===== src/rtl/btn_pkg.sv =====
// ---------------------------------------------------------------------------
// btn_pkg
// Shared definitions for the push-button front-end (btn_debounce and
// btn_tick_gen): debounce state encodings, the state enum built on them,
// default timing constants and a small helper for "button considered held".
// ---------------------------------------------------------------------------
package btn_pkg;

    // Debounce state encodings. Bit 1 set means the debounced level is 1.
    localparam logic [1:0] ST_IDLE  = 2'd0;
    localparam logic [1:0] ST_QUAL1 = 2'd1;
    localparam logic [1:0] ST_HIGH  = 2'd2;
    localparam logic [1:0] ST_QUAL0 = 2'd3;

    typedef enum logic [1:0] {
        S_IDLE  = ST_IDLE,
        S_QUAL1 = ST_QUAL1,
        S_HIGH  = ST_HIGH,
        S_QUAL0 = ST_QUAL0
    } db_state_e;

    // Default timing at 100 MHz: 20 ms debounce, 500 ms first repeat,
    // 200 ms repeat period. CW must satisfy 2^CW > max of the three.
    localparam int unsigned DB_CNT_DEF     = 2_000_000;
    localparam int unsigned REPEAT_DLY_DEF = 50_000_000;
    localparam int unsigned REPEAT_PER_DEF = 20_000_000;
    localparam int unsigned CW_DEF         = 26;

    // A channel is "held" (debounced level 1) in HIGH and in QUAL0.
    function automatic logic is_held(input db_state_e s);
        return (s == S_HIGH) || (s == S_QUAL0);
    endfunction

endpackage


===== src/rtl/btn_debounce.sv =====
// ---------------------------------------------------------------------------
// btn_debounce
// One button channel: two-flop synchroniser, four-state debounce FSM and
// hold-to-repeat counter. All outputs except state_o are next-cycle values
// (combinational); the parent registers them so every visible output of the
// front-end is a flop.
//
// Ports
//   clk_i       system clock
//   rst_i       synchronous active-high reset
//   btn_i       raw asynchronous button, active-high
//   hold_rep_i  force the repeat counter to 0 and suppress repeat events
//   level_o     debounced level after this edge
//   press_evt_o press accepted at this edge (QUAL1 -> HIGH)
//   rep_evt_o   repeat event at this edge
//   state_o     current debounce state (debug / observation)
//
// DB_CNT must be at least 2: the qualify counter starts at 1.
// ---------------------------------------------------------------------------
module btn_debounce
    import btn_pkg::*;
#(
    parameter int unsigned DB_CNT     = DB_CNT_DEF,
    parameter bit          REPEAT_EN  = 1'b1,
    parameter int unsigned REPEAT_DLY = REPEAT_DLY_DEF,
    parameter int unsigned REPEAT_PER = REPEAT_PER_DEF,
    parameter int unsigned CW         = CW_DEF
) (
    input  logic      clk_i,
    input  logic      rst_i,
    input  logic      btn_i,
    input  logic      hold_rep_i,
    output logic      level_o,
    output logic      press_evt_o,
    output logic      rep_evt_o,
    output db_state_e state_o
);

    localparam logic [CW-1:0] ONE      = CW'(1);
    localparam logic [CW-1:0] DB_LAST  = CW'(DB_CNT - 1);
    localparam logic [CW-1:0] DLY_LAST = CW'(REPEAT_DLY - 1);
    localparam logic [CW-1:0] PER_LAST = CW'(REPEAT_PER - 1);

    logic          s1_q, s2_q;
    db_state_e     state_q, state_d;
    logic [CW-1:0] db_cnt_q, db_cnt_d;
    logic [CW-1:0] rep_cnt_q, rep_cnt_d;
    // 0: waiting for the first repeat (REPEAT_DLY), 1: periodic (REPEAT_PER)
    logic          rep_per_q, rep_per_d;
    logic [CW-1:0] rep_last;
    logic          press_evt;
    logic          rep_evt;
    logic          level_d;

    // Debounce next-state logic
    always_comb begin
        state_d   = state_q;
        db_cnt_d  = db_cnt_q;
        press_evt = 1'b0;
        case (state_q)
            S_IDLE: begin
                if (s2_q) begin
                    state_d  = S_QUAL1;
                    db_cnt_d = ONE;
                end
            end
            S_QUAL1: begin
                if (!s2_q) begin
                    state_d  = S_IDLE;
                    db_cnt_d = '0;
                end else if (db_cnt_q == DB_LAST) begin
                    state_d   = S_HIGH;
                    db_cnt_d  = '0;
                    press_evt = 1'b1;
                end else begin
                    db_cnt_d = db_cnt_q + ONE;
                end
            end
            S_HIGH: begin
                if (!s2_q) begin
                    state_d  = S_QUAL0;
                    db_cnt_d = ONE;
                end
            end
            S_QUAL0: begin
                // Bounce back to HIGH resumes the press; it is not a new press.
                if (s2_q) begin
                    state_d  = S_HIGH;
                    db_cnt_d = '0;
                end else if (db_cnt_q == DB_LAST) begin
                    state_d  = S_IDLE;
                    db_cnt_d = '0;
                end else begin
                    db_cnt_d = db_cnt_q + ONE;
                end
            end
            default: begin
                state_d  = S_IDLE;
                db_cnt_d = '0;
            end
        endcase
    end

    assign level_d = is_held(state_d);

    // Repeat counter: advances only in HIGH, freezes in QUAL0, clears when
    // the channel leaves the held states, on a press, or while held off.
    always_comb begin
        rep_cnt_d = rep_cnt_q;
        rep_per_d = rep_per_q;
        rep_evt   = 1'b0;
        rep_last  = rep_per_q ? PER_LAST : DLY_LAST;
        if (REPEAT_EN == 1'b0) begin
            rep_cnt_d = '0;
            rep_per_d = 1'b0;
        end else if (press_evt || hold_rep_i || !level_d) begin
            rep_cnt_d = '0;
            rep_per_d = 1'b0;
        end else if (state_q == S_HIGH) begin
            if (rep_cnt_q == rep_last) begin
                rep_evt   = 1'b1;
                rep_cnt_d = '0;
                rep_per_d = 1'b1;
            end else begin
                rep_cnt_d = rep_cnt_q + ONE;
            end
        end
    end

    always_ff @(posedge clk_i) begin
        if (rst_i) begin
            s1_q      <= 1'b0;
            s2_q      <= 1'b0;
            state_q   <= S_IDLE;
            db_cnt_q  <= '0;
            rep_cnt_q <= '0;
            rep_per_q <= 1'b0;
        end else begin
            s1_q      <= btn_i;
            s2_q      <= s1_q;
            state_q   <= state_d;
            db_cnt_q  <= db_cnt_d;
            rep_cnt_q <= rep_cnt_d;
            rep_per_q <= rep_per_d;
        end
    end

    assign level_o     = level_d;
    assign press_evt_o = press_evt;
    assign rep_evt_o   = rep_evt;
    assign state_o     = state_q;

endmodule


===== src/rtl/btn_tick_gen.sv =====
// ---------------------------------------------------------------------------
// btn_tick_gen
// Front-end for the page-scroll controller. Turns the raw left/right
// buttons into single-cycle step ticks plus debounced levels. Pressing
// both buttons together (chord) produces no ticks at all.
//
// Ports
//   clk      system clock (single domain)
//   rst      synchronous active-high reset
//   btn_l    raw left button, asynchronous, active-high
//   btn_r    raw right button, asynchronous, active-high
//   l_tick   one-cycle left step pulse (registered)
//   r_tick   one-cycle right step pulse (registered)
//   l_level  debounced left level (registered)
//   r_level  debounced right level (registered)
// ---------------------------------------------------------------------------
module btn_tick_gen
    import btn_pkg::*;
#(
    parameter int unsigned DB_CNT     = DB_CNT_DEF,
    parameter bit          REPEAT_EN  = 1'b1,
    parameter int unsigned REPEAT_DLY = REPEAT_DLY_DEF,
    parameter int unsigned REPEAT_PER = REPEAT_PER_DEF,
    parameter int unsigned CW         = CW_DEF
) (
    input  logic clk,
    input  logic rst,
    input  logic btn_l,
    input  logic btn_r,
    output logic l_tick,
    output logic r_tick,
    output logic l_level,
    output logic r_level
);

    logic      l_lvl_nxt, r_lvl_nxt;
    logic      l_press, r_press;
    logic      l_rep, r_rep;
    db_state_e l_state, r_state;
    logic      chord_now, chord_prev, hold_rep;
    logic      l_tick_d, r_tick_d;
    logic      l_tick_q, r_tick_q, l_level_q, r_level_q;

    btn_debounce #(
        .DB_CNT    (DB_CNT),
        .REPEAT_EN (REPEAT_EN),
        .REPEAT_DLY(REPEAT_DLY),
        .REPEAT_PER(REPEAT_PER),
        .CW        (CW)
    ) u_db_l (
        .clk_i      (clk),
        .rst_i      (rst),
        .btn_i      (btn_l),
        .hold_rep_i (hold_rep),
        .level_o    (l_lvl_nxt),
        .press_evt_o(l_press),
        .rep_evt_o  (l_rep),
        .state_o    (l_state)
    );

    btn_debounce #(
        .DB_CNT    (DB_CNT),
        .REPEAT_EN (REPEAT_EN),
        .REPEAT_DLY(REPEAT_DLY),
        .REPEAT_PER(REPEAT_PER),
        .CW        (CW)
    ) u_db_r (
        .clk_i      (clk),
        .rst_i      (rst),
        .btn_i      (btn_r),
        .hold_rep_i (hold_rep),
        .level_o    (r_lvl_nxt),
        .press_evt_o(r_press),
        .rep_evt_o  (r_rep),
        .state_o    (r_state)
    );

    // Chord: both debounced levels will be 1 after this edge.
    assign chord_now  = l_lvl_nxt & r_lvl_nxt;
    // Chord was active up to this edge. Holding the repeat counters for this
    // extra edge makes the surviving button's first repeat land exactly
    // REPEAT_DLY cycles after the other level drops, like after a press.
    assign chord_prev = is_held(l_state) & is_held(r_state);
    assign hold_rep   = chord_now | chord_prev;

    // Any tick of one channel implies its next level is 1, so a coincident
    // tick on the other channel always falls under chord_now; the two
    // outputs therefore never pulse together.
    assign l_tick_d = (l_press | l_rep) & ~chord_now;
    assign r_tick_d = (r_press | r_rep) & ~chord_now;

    always_ff @(posedge clk) begin
        if (rst) begin
            l_tick_q  <= 1'b0;
            r_tick_q  <= 1'b0;
            l_level_q <= 1'b0;
            r_level_q <= 1'b0;
        end else begin
            l_tick_q  <= l_tick_d;
            r_tick_q  <= r_tick_d;
            l_level_q <= l_lvl_nxt;
            r_level_q <= r_lvl_nxt;
        end
    end

    assign l_tick  = l_tick_q;
    assign r_tick  = r_tick_q;
    assign l_level = l_level_q;
    assign r_level = r_level_q;

endmodule


===== config.mk =====
export PLATFORM = asap7
export DESIGN_NAME = btn_tick_gen
export DESIGN_NICKNAME = d
export VERILOG_FILES = /design/src/rtl/btn_pkg.sv /design/src/rtl/btn_debounce.sv /design/src/rtl/btn_tick_gen.sv
export SDC_FILE = /design/constraint.sdc
export NUM_CORES = 1
export LEC_CHECK = 0
export ABC_CLOCK_PERIOD_IN_PS = 995
export BUFFER_PORTS_ARGS = -buffer_cell BUFx2_ASAP7_75t_R
export CORE_MARGIN = 1.5
export CORE_UTILIZATION = 65
export CORNER = WC
export CTS_BUF_LIST = BUFx16f_ASAP7_75t_R
export DETAILED_ROUTE_END_ITERATION = 7
export GPL_ROUTABILITY_DRIVEN = 0
export PLACE_DENSITY_LB_ADDON = 0.25
export SKIP_LAST_GASP = 1
export SLEW_MARGIN = 10
export SYNTH_ARGS = -nofsm -noshare
export SYNTH_HDL_FRONTEND = slang
export SYNTH_SLANG_ARGS = --single-unit

===== constraint.sdc =====
# times in ps, capacitances in fF
create_clock -name clk -period 995 [get_ports clk]
set_input_delay 99.5 -clock clk [delete_from_list [all_inputs] [get_ports clk]]
set_output_delay 99.5 -clock clk [all_outputs]
set_load 1 [all_outputs]

### Yosys cells after proc, flatten, opt, wreduce, memory -nomap -nowiden

Index checks and enable logic that the tools add are counted.
Widths: inputs -> output; s select.

| word-level totals | value |
|---|---|
| flip-flop bits (word level) | 118 |
| logic and storage cells | 106 |
| memories | 0 |
| output and inout bits | 4 |
| memory bits (read-only) | 0 |
| bits in writable memories | 0 |
| bits in latches | 0 |

| cells by class | value |
|---|---|
| mux-type cells | 42 |
| order comparisons | 0 |
| reduce and logical (&&, ||, !) cells | 18 |
| divide/modulo/power cells | 0 |
| multipliers | 0 |
| add/subtract/negate cells | 4 |
| shifts and indexed selects | 0 |
| bitwise operators | 8 |
| equal/unequal tests | 18 |

Operators with widths:

| kind | count |
|---|---|
| $mux 26 | 14 |
| $pmux 26 s4 | 2 |
| $add 26x1->26 const B | 4 |
| $eq 26x21->1 const B | 2 |
| $eq 26x26->1 | 2 |
| $mux 2 | 12 |
| $eq 2x2->1 const B | 8 |
| $pmux 2 s4 | 2 |
| $mux 1 | 12 |
| $logic_or 1x1->1 | 8 |
| $reduce_and 2->1 | 4 |
| $and 1x1->1 | 4 |
| $eq 2x1->1 const B | 2 |
| $logic_not 2->1 | 2 |
| $ne 2x1->1 const B | 2 |
| $ne 2x2->1 const B | 2 |
| $reduce_or 2->1 | 2 |
| $or 1x1->1 | 3 |
| $logic_not 1->1 | 2 |
| $not 1->1 | 1 |

### Logic depth before layout (Yosys ltp)

Gate-level depths: netlist of run 1.

| logic depth | value |
|---|---|
| depth after elaboration | 13 |
| depth in mapped cells | 9 |
| mapped depth without buffers | 6 |

### Modules after synthesis

From an unflattened synthesis of run 1, not the netlist that was laid out.

| unflattened totals | value |
|---|---|
| cells, all modules | 741 |
| area total of the unflattened synthesis | 96.097 µm² |

Modules (own cells, without submodules):

| module | sequential area each (µm²) | cells each | area an instance (µm²) | times used |
|---|---|---|---|---|
| btn_debounce (u_db_r) | 16.621 | 361 | 47.837 | 1 |
| btn_debounce (u_db_l) | 16.621 | 365 | 46.233 | 1 |
| btn_tick_gen | 1.166 | 15 | 2.027 | 1 |

### Worst setup path after synthesis of run 1

Ideal clock, no wire load.

| path | value |
|---|---|
| kind | reg2reg |
| start | register u_db_r.db_cnt_q[2] |
| end | register u_db_r.db_cnt_q[20] |
| library setup time | 7.9 ps |
| slack | 438.2 ps |
| required time | 987.1 ps |
| buffers on the path | 3 |
| cell stages (with the launch flop) | 10 |
| clock period less this slack | 556.8 ps |
| data arrival time | 548.9 ps |
| cell sequence | DFFHQNx1 OR5x1 BUFx6f OR4x2 OR2x2 BUFx6f OR4x1 OA21x2 OA211x2 BUFx6f |

| on the way | value |
|---|---|
| cells in the longest elaborated chain, start to end | 4 |
| elaborated cells between the ends (all ways) | 6 |

Ends and longest elaborated chain:

| item | RTL line | text |
|---|---|---|
| from (decl) | btn_debounce.sv:46 | `logic [CW-1:0] db_cnt_q, db_cnt_d;` |
| from (signal assigned) | btn_debounce.sv:142 | `db_cnt_q <= db_cnt_d;` |
| $add 26x1->26 or $eq 26x21->1 (tied branches) | - |  |
| $mux 26 (*) | btn_debounce.sv:71, btn_debounce.sv:90 |  |
| $mux 26, on equally long branches | btn_debounce.sv:87, btn_debounce.sv:68 |  |
| $pmux 26 s4 (*) | btn_debounce.sv:60 | `case (state_q)` |

Every way passes the cells marked *; elsewhere a longest branch is shown, timed or not.
A chain may end at the register's enable or synchronous reset.

### Final worst setup path of run 1

| path | value |
|---|---|
| start | register u_db_r.db_cnt_q[2] |
| end | register u_db_r.db_cnt_q[25] |

The elaborated chain is that of the path after synthesis.

==> results of run 1 <==
cells by family (layout without fill, tap and decap cells):
kind of cell	Yosys count	after routing	share of synthesized area [%]
buffers and inverters	84	84	6.126
AND/OR/NAND/NOR	328	328	36.76
AO/OA/AOI/OAI	77	77	10.19
XOR/XNOR	37	37	7.004
flip-flops	116	116	39.92
worst max-delay path, stage by stage (launching register included):
cell and delay (ps):
DFFHQNx1_ASAP7_75t_R 103, OR5x1_ASAP7_75t_R 111, OR4x2_ASAP7_75t_R 96, OR4x2_ASAP7_75t_R 92, OR4x1_ASAP7_75t_R 70, XOR2x2_ASAP7_75t_R 53, AND2x2_ASAP7_75t_R 28
final cells by class:
cell class,instances,area share (%)
multi-input cells,442,50.10
flip-flops and latches,116,37.07
clock buffers,19,6.679
well taps,82,2.621
inverters,45,2.157
clock inverters,13,0.8150
repair buffers,7,0.5593
sequential cells by signal (all words and copies together) (netlist names), 26 cells and up:
register / cells
u_db_l.rep_cnt_q: 26
u_db_r.rep_cnt_q: 26
u_db_r.db_cnt_q: 26
u_db_l.db_cnt_q: 26
power by group through the flow:
stage / clock network [mW] / logic, mW / registers, mW
final: 0.155 / 0.00426 / 0.111
after global routing: 0.161 / 0.00445 / 0.111
after CTS: 0.156 / 0.00426 / 0.111
after detailed placement: 0 / 0.00423 / 0.114
after global placement: 0 / 0.00419 / 0.114
after floorplan: 0 / 0.00415 / 0.113
layer usage:
metal | vias to the layer above | global-route usage, % | wire, um
M2 | 3020 | 18.19 | 544
M7 | - | 0 | 0
M3 | 240 | 16.46 | 682
M5 | 0 | 1.683 | 14
M1 | 2245 | - | -
M4 | 16 | 2.962 | 102
M6 | 0 | 0 | 0
worst paths after layout:
| check | end | slack [ps] | cells past startpoint |
|---|---|---|---|
| hold reg to reg | u_db_r.s2_q | 69 | 1 |
| hold / removal | u_db_r.s1_q | 49 | 2 |
| setup reg to reg | u_db_r.db_cnt_q[25] | 418 | 6 |
| setup / recovery | u_db_r.db_cnt_q[25] | 418 | 6 |
per-stage QoR:
step	total power [mW]	worst slack [ps]	area (um^2)	hold WS, ps	util [%]
global placement	0.1177	427.9	84.40	73.84	66.92
global route	0.2758	404.1	91.24	45.41	72.34
finish	0.2703	417.6	91.24	48.70	72.34
floorplan	0.1176	438.2	84.72	71.70	-
CTS	0.2713	419.9	91.24	47.13	72.34
detailed placement	0.1178	421.2	84.40	72.62	66.92
placed cells by master, fill, tap and decap left out, types with 16 or more instances in the layout:
| cell type | instances |
|---|---|
| AND2x2_ASAP7_75t_R | 37 |
| BUFx16f_ASAP7_75t_R | 19 |
| NOR2x1_ASAP7_75t_R | 20 |
| DFFHQNx1_ASAP7_75t_R | 116 |
| INVx1_ASAP7_75t_R | 48 |
| AND3x1_ASAP7_75t_R | 58 |
| OR2x2_ASAP7_75t_R | 25 |
| XOR2x2_ASAP7_75t_R | 22 |
| AND4x1_ASAP7_75t_R | 26 |
| AO21x1_ASAP7_75t_R | 16 |
| NAND2x1_ASAP7_75t_R | 41 |
| OR4x1_ASAP7_75t_R | 40 |
| OR3x1_ASAP7_75t_R | 47 |
| OAI21x1_ASAP7_75t_R | 32 |
==> run summary, run 1 <==
The flow ran to the end, and the final reports show no timing, DRC or antenna violations. The tools report the gate count of the mapped netlist as 642. The first global-routing pass estimated 2291 um of wire. Synthesis instantiated 33 different standard cells from the library. The number of global-route vias before repair came out at 5,168.

Relative to the synthesized area, the layout overhead comes to 7.693%. The final layout contains routed wiring with a total length of 1343 um. Yosys instantiated no cell more often than DFFHQNx1_ASAP7_75t_R.

Global routing finished with a remaining overflow of 0. For the share of total power in the clock network, the log shows 57.4%. No sink is reached through more buffers than the 2 on the longest clock path.

The clock-pin slew of the registers on the worst-case setup and hold paths is 15 ps, and the cell area power density is 2962 nW/um^2. Relative slew slack: 21.64%. The tools report the detailed-route DRC error count as 0. The floorplan step set the die height to 14.42 um. The worst setup path startpoint was u_db_r.db_cnt_q[2]. For this block, the initial DRC count from the detailed router was 149. The largest driver fanout on the critical path is 7.

The post-route netlist has 25.23% of its cells at a drive strength greater than 1. The die footprint is 207.8 um^2. TritonCTS built the clock tree. Clock skew on the completed layout was measured at 9.219 ps. From left edge to right edge, the die measures 14.42 um. The worst register-to-register path begins at u_db_r.db_cnt_q[2]. The number of sinks driven by the clock tree is 116, and the antenna diode count is 0.

Clock latency on the worst-skew pair, taken at its later pin, is 83 ps. The tools report the net count after synthesis as 646. STA classifies the critical path startpoint as a register.

The number of warnings printed during yosys synthesis is 1, and the deepest level of the CTS H-tree is 4. The number of nets with antenna violations after detailed routing was 0; the area share of the largest cell type after synthesis was 39.92%. After synthesis, the most frequently instantiated cells are 116 x DFFHQNx1_ASAP7_75t_R, 58 x AND3x1_ASAP7_75t_R, 47 x OR3x1_ASAP7_75t_R. The number of nets at the end of the flow was 633; the total track usage was 8.082%. Once the clock tree was built, the setup fixing pass inserted 0 buffers.

At the pin with the least slew margin, the transition time is 250.8 ps. The logs give 724 for the final cell count without fillers and 0.05346 mW for the switching power summed over all nets. The cell sitting at the root of the clock tree is a BUFx16f_ASAP7_75t_R. Data on the critical path arrives at its endpoint at 637 ps. The average detailed-routed wire length per instance is 1.855 um.

In the routed layout, each cell is associated on average with a via count of 7.626. The length of the first detailed-routing pass in iterations was 4. Per report_power, the combinational group accounts for 1.6% of the total. Sorting the synthesized cells by area gives the leading types as DFFHQNx1_ASAP7_75t_R 40%, AND3x1_ASAP7_75t_R 6.0%, OR3x1_ASAP7_75t_R 4.9%.

The tool flagged a number of max-cap violations equal to 0. For this run, asynchronously set or reset flops after synthesis account for 0%. Average cell area after synthesis: 0.1320 um^2. The setup path with the least slack is of type reg2reg. Worst voltage drop across the vdd grid: 1.267 mV. The logs give 41.0% for the power share of the sequential group and 0 ps for the final sum of negative setup slack. Synthesis inferred 116 register bits. Detailed placement finished with a half-perimeter wire length of 913.9 um.

Summing all multi-input logic gate instances after layout gives 45.71 um^2. The detailed-route via count is 5,521. Input and output buffers added on the ports amount to 7.

The number of pins with negative max-slew slack in the final report is 0, and the static leakage is 1190 nW. The cell count after placement was 692; the endpoint required time on the critical path was 1055 ps. Setup repair after global routing left no endpoint under its margin. The startpoint of the worst hold path is btn_r. Setup violations remaining at the end of the flow were counted as 0. Entering global routing, the biggest net connects 28 pins. After floorplanning, the core was divided into 41 placement rows. The total core area was 126.1 um^2. The share of the Yosys chip area taken by registers is 39.92%. Type of the most critical hold path: in2reg. Synthesized area: 84.72 um^2. Among all flip-flop cells after synthesis, the most frequent one is DFFHQNx1_ASAP7_75t_R.

The internal portion of the total power is 0.2156 mW. The number of failing hold endpoints at the final stage was 0; the count of cells resized by post-cts repair was 0. Register area: 33.83 um^2.

The initial utilization of the core area, before any placement, comes to 67.17%. In this run, post-CTS hold repair placed 0 buffers. The shortest period the worst path allows came out at 577.4 ps. The dominant cell type by area after synthesis was DFFHQNx1_ASAP7_75t_R.

The worst setup path is captured at a register. The layout has 596 filler cells. The tools report the CTS buffer count as 17. The tools report the top-level I/O count as 8.

The share of total power consumed by net switching was 19.78%; the final critical-path share of the clock period was 58.03%. Derived from the worst setup path, the maximum achievable clock frequency is 1.732 GHz.
No activity file was read; power rests on OpenSTA's default activity.
==> run 2, diff against run 1 <==
Settings changed: ABC_CLOCK_PERIOD_IN_PS 995 to 520, CORE_UTILIZATION 65 to 57.
Clock period 995 ps to 520 ps, I/O delays scaled along.
==> run summary, run 2 (same netlist as run 1, synthesis figures left out) <==
0 antenna diodes ended up in the layout. For the peak clock frequency supported by timing, the log shows 1.941 GHz. After detailed routing, the wire length on M2 is 590 um. The library cell used most frequently in the layout, excluding fill and tap cells, is DFFHQNx1_ASAP7_75t_R. TritonCTS built the clock tree. The logs give 2.951 ps for the final hold slack and 585 ps for the worst endpoint data arrival time. The cell area power density was 5084 nW/um^2. At the pin with the least slew margin, the transition time is 148.0 ps. The detailed-route DRC error count was 0; the clock-pin slew of the registers on the worst-case setup and hold paths was 14 ps. Type of the most critical hold path: in2reg.

The kind of end point of the critical path was a register. In the final timing run, aggregate negative setup slack is 0 ps. In the layout the commonest cells are 116 x DFFHQNx1_ASAP7_75t_R, 80 x BUFx2_ASAP7_75t_R, 58 x AND3x1_ASAP7_75t_R, 47 x OR3x1_ASAP7_75t_R, 47 x INVx1_ASAP7_75t_R. The final critical-path share of the clock period was 99.05%. The via density per instance was 7.340; the deepest level of the CTS H-tree was 4. The first TritonRoute pass finished after 3 iterations. For the static leakage, the log shows 1312 nW.

Length of routed M3 wiring: 773 um. At the end of the flow, the number of nets in the layout was 708. Global-route congestion overflow total: 0. Setup violations remaining at the end of the flow were counted as 0. The design draws 0.4926 mW. The maximum number of pins on one net before global-route repair is 28. For the top-level I/O count, the log shows 8. In the final layout, the share of cells above drive strength 1 is 33.05%. The run gives 86 um as the amount of wire on M4 after detailed routing. The tools report the number of nets with antenna violations after detailed routing as 0.

The final worst clock skew is 7.331 ps. Cells fill 67.12% of the core in the end. The relative slew slack is 53.74%. The tools report the total core area as 144.3 um^2. The starting density of the core was 58.70%. The number of pins with negative max-slew slack in the final report is 0.

CTS buffer count: 17. The first routing iteration left 140 violations. In this run the deepest clock path goes through 2 buffers.

STA classifies the critical path startpoint as a register. Setup repair after global routing could not meet its margin everywhere. Post-CTS repair changed the size of 0 cells. The run gives 230.8 um^2 as the die footprint. The largest driver fanout on the critical path is 17, and the final wirelength is 1469 um. After floorplanning, the core was divided into 44 placement rows. The tools report the library cell used as clock root buffer as BUFx16f_ASAP7_75t_R. The worst path needs 515.1 ps of the cycle, external delays included. For this run, the total global-route usage over all layers was measured as 7.845%.

After detailed routing, the average wire length per cell comes to 1.832 um. Across the VDD grid, the largest voltage drop is 2.117 mV. STA puts the critical path data required time at 590 ps.

The number of sinks driven by the clock tree came out at 116. First-pass GRT wire length: 2415 um. The flow ran to the end, and the final reports show no timing, DRC or antenna violations. The max-cap check violation count was 0.

The number of global-route vias before repair was 5,553. Detailed-route via count: 5,887. The run gives 1037 um as the detailed placer's ending HPWL.

The critical path class is reg2reg. The layout overhead on the synthesized area is 14.35%. Port buffering added 7 buffers. Measured along the y axis, the die boundary spans 15.19 um.

For the worst-skew pair later-pin latency, the log shows 82 ps. The number of failing hold endpoints at the final stage is 0. The x dimension of the die was 15.19 um.
-- run 2: power by group --
part | total, mW | leakage [nW] | switching, mW | internal (mW)
Clock | 0.272 | 129 | 0.0929 | 0.178
Combinational | 0.00932 | 891 | 0.00490 | 0.00353
Sequential | 0.212 | 292 | 0.000444 | 0.211
-- run 2: timing repair --
item	in CTS	in global routing
setup buffers	0	2
hold buffers	1	0
endpoints found under the setup margin	0	16
hold endpoints to repair	1	0
-- run 2: routing by layer --
layer / track usage [%] / up-vias / share of wire [%]
M1: - / 2394 / -
M2: 17.04 / 3244 / 40
M3: 16.79 / 231 / 53
M4: 2.061 / 18 / 5.9
M5: 1.887 / 0 / 1.2
M6: 0 / 0 / 0
M7: 0 / - / 0
-- run 2: layout make-up --
class                           count  area [um^2]
Clock buffer                       17        5.453
Clock inverter                     12       0.6998
Fill cell                         687        47.46
Inverter                           45        1.968
Multi-Input combinational cell    443        46.39
Sequential cell                   116        33.83
Tap cell                           88        2.566
Timing Repair Buffer               81        5.978
-- run 2: path summary, 6_finish.rpt --
kind / from / endpoint / slack, ps / cells after the start
max: u_db_r.db_cnt_q[0] / u_db_l.rep_cnt_q[11] / 5 / 7
min reg2reg: u_db_l.s1_q / u_db_l.s2_q / 71 / 1
max reg2reg: u_db_r.db_cnt_q[0] / u_db_l.rep_cnt_q[11] / 5 / 7
min: btn_l / u_db_l.s1_q / 3 / 2
-- run 2: worst max-delay path, stage by stage (launching register included) --
cell                  delay (ps)
DFFHQNx1_ASAP7_75t_R          91
OR5x1_ASAP7_75t_R             91
BUFx2_ASAP7_75t_R             41
NOR3x1_ASAP7_75t_R            29
AND5x1_ASAP7_75t_R            77
OA21x2_ASAP7_75t_R            56
NOR3x2_ASAP7_75t_R            61
AND2x4_ASAP7_75t_R            53
-- run 2: stage by stage --
step | setup WS [ps] | std cells | area (um^2)
floorplan | -36.83 | 642 | 85.57
global placement | 13.44 | 769 | 90.41
detailed placement | 8.024 | 769 | 90.41
CTS | 1.234 | 799 | 96.64
global route | -7.141 | 802 | 96.88
finish | 4.924 | 802 | 96.88
==> run 3, diff against run 2 <==
==> constraint.sdc (replaced) <==
# times in ps, capacitances in fF
create_clock -name clk -period 520 [get_ports clk]
set_input_delay 104 -clock clk [delete_from_list [all_inputs] [get_ports clk]]
set_output_delay 104 -clock clk [all_outputs]
set_load 1 [all_outputs]
==> run summary, run 3 (same netlist as run 1, synthesis figures left out) <==
The flow ran to the end, and the final reports show no timing, DRC or antenna violations. The sum of buffers and inverters on the critical path was 0; the final sum of negative setup slack was 0 ps. Using the TritonRoute via totals, the vias-per-cell ratio works out to 7.279.

Leaving out fill and tap cells, the most frequent cell in the layout is DFFHQNx1_ASAP7_75t_R. The layout overhead on the synthesized area works out to 14.46%. In the layout the commonest cells are 116 x DFFHQNx1_ASAP7_75t_R, 80 x BUFx2_ASAP7_75t_R, 58 x AND3x1_ASAP7_75t_R, 47 x OR3x1_ASAP7_75t_R, 46 x INVx1_ASAP7_75t_R. Setup repair after global routing could not meet its margin everywhere. In the routed design, unresolved DRC markers number 0. The H-tree was split into 4 levels. Counting along the longest clock path gives a buffer depth of 2.

Port buffer count: 7. Measured against its own limit, the worst slew margin works out to 57.10%. The later pin in the worst-skew pair is clocked with a latency of 83 ps.

The detailed placer's ending HPWL is 1035 um. The height of the die works out to 15.19 um. In this run the clock root is driven by a BUFx16f_ASAP7_75t_R. The clock period could shrink to 513.2 ps. Worst-path cell with the longest stage delay: OR5x1_ASAP7_75t_R. Global routing used 7.970% of the available tracks across all layers.

The run gives 0 as the number of failing hold endpoints at the final stage. The count of nets left with antenna violations once routing finished came out at 0. The design draws 0.4989 mW. The detailed-route via count was 5,852; the largest driver fanout on the critical path was 17. Measured along the x axis, the die boundary spans 15.19 um. Category of the worst setup path launch point: a register. The floorplan step defined a die boundary enclosing 230.8 um^2. The floorplan has 44 rows. For this configuration, the core starts out at a cell density of 58.70%. Kind of end point of the critical path: a register. The run gives 0 as the number of pins with negative max-slew slack in the final report. The clock-pin slew of the registers on the worst-case setup and hold paths was 15 ps; the cell area power density was 5145 nW/um^2. Post-CTS timing repair inserted 0 buffers for setup. At the worst endpoint, the arrival time is 569 ps. The length of the first detailed-routing pass in iterations was 3. The worst setup path is of the reg2reg kind. Setup violations remaining at the end of the flow were counted as 0.

VDD sags by at most 2.489 mV. In this run the count of I/O pins placed on the die edge is 8. The CTS buffer count was 17; the critical path's largest stage delay was 98 ps.

The ratio of cells with drive above 1 in the final layout works out to 33.38%. The run gives 5,603 as the number of global-route vias before repair. The average detailed-routed wire length per instance is 1.831 um, and the first-iteration detailed-routing DRC count is 128. For the pin with the worst max-slew slack, the measured transition is 137.3 ps.

TritonCTS built the clock tree. For this run, the top clock speed supported by timing is 1.949 GHz. The number of antenna diodes in the final layout is 0.

The first global-routing pass estimated 2435 um of wire. The number of hold buffers added after CTS was 0. Summed over all layers, the routed wires come to 1472 um.

The max-cap check violation count came out at 0. The region available for standard cell placement spans 144.3 um^2. The run gives 0 as the count of cells resized by post-cts repair.

Entering global routing, the biggest net connects 28 pins. For the worst setup path, the data required time is 576 ps. In the finished design, the share of the clock period the worst path needs comes to 98.69%. In this design, the largest share of critical-path delay is due to simple AND/OR/NAND/NOR gates. The final worst clock skew is 8.539 ps. Traced cell by cell, the critical path runs through OR5x1 -> OR3x1 -> OR5x1 -> OA21x2 -> NOR3x2 -> AND3x1. Clock tree synthesis found a total of 116 sinks. By instance count, the cell type seen most on the critical path is OR5x1_ASAP7_75t_R.

The min-delay analysis places its worst path in the category in2reg. The static leakage is 1311 nW. The tools report the number of nets at the end of the flow as 707. The total overflow left after global routing is 0. Cells fill 67.18% of the core in the end.
[run 3: cell types whose count changed in the layout (fill, tap and decap cells not counted)]
cell / previous run / this run
INVx2_ASAP7_75t_R: 8 / 9
INVx3_ASAP7_75t_R: 2 / 5
BUFx6f_ASAP7_75t_R: 1 / 0
INVx1_ASAP7_75t_R: 47 / 46
[run 3: power breakdown]
part / leakage, nW / internal [mW] / switching, mW / total [mW]
clock: 132 / 0.181 / 0.0971 / 0.278
combinational: 887 / 0.00345 / 0.00503 / 0.00937
sequential: 292 / 0.211 / 0.000410 / 0.212
total: 1310 / 0.395 / 0.103 / 0.499
[run 3: metrics by stage]
stage | area (um^2) | std cells | hold WS (ps) | setup WS (ps)
6_report | 96.97 | 804 | 52.31 | 6.815
4_1_cts | 96.87 | 803 | 51.20 | 9.540
2_1_floorplan | 85.57 | 642 | 71.70 | -36.83
5_1_grt | 96.97 | 804 | 47.89 | -7.461
3_3_place_gp | 90.48 | 771 | 78.69 | 20.57
3_5_place_dp | 90.48 | 771 | 78.16 | 10.69
[run 3: worst paths after layout]
check | start | endpoint | slack (ps) | cells after the start
worst max-delay path | u_db_r.db_cnt_q[4] | u_db_l.rep_cnt_q[16] | 7 | 6
worst min-delay path | btn_r | u_db_r.s1_q | 52 | 2
worst max register to register | u_db_r.db_cnt_q[4] | u_db_l.rep_cnt_q[16] | 7 | 6
worst min register to register | u_db_l.s1_q | u_db_l.s2_q | 72 | 1
[run 3: final cells by class]
class,instances,area (um^2)
clock buffers,17,5.453
clock inverters,15,0.9331
fillers,715,47.37
inverters,45,1.968
multi-input cells,443,46.39
flip-flops and latches,116,33.83
well taps,88,2.566
repair buffers,80,5.832
[run 3: layer usage]
metal | track usage, % | up-vias | wire (um)
M4 | 2.387 | 19 | 91
M6 | 0 | 0 | 0
M5 | 2.225 | 0 | 24
M7 | 0 | - | 0
M1 | - | 2395 | -
M3 | 16.75 | 228 | 768
M2 | 17.12 | 3210 | 588
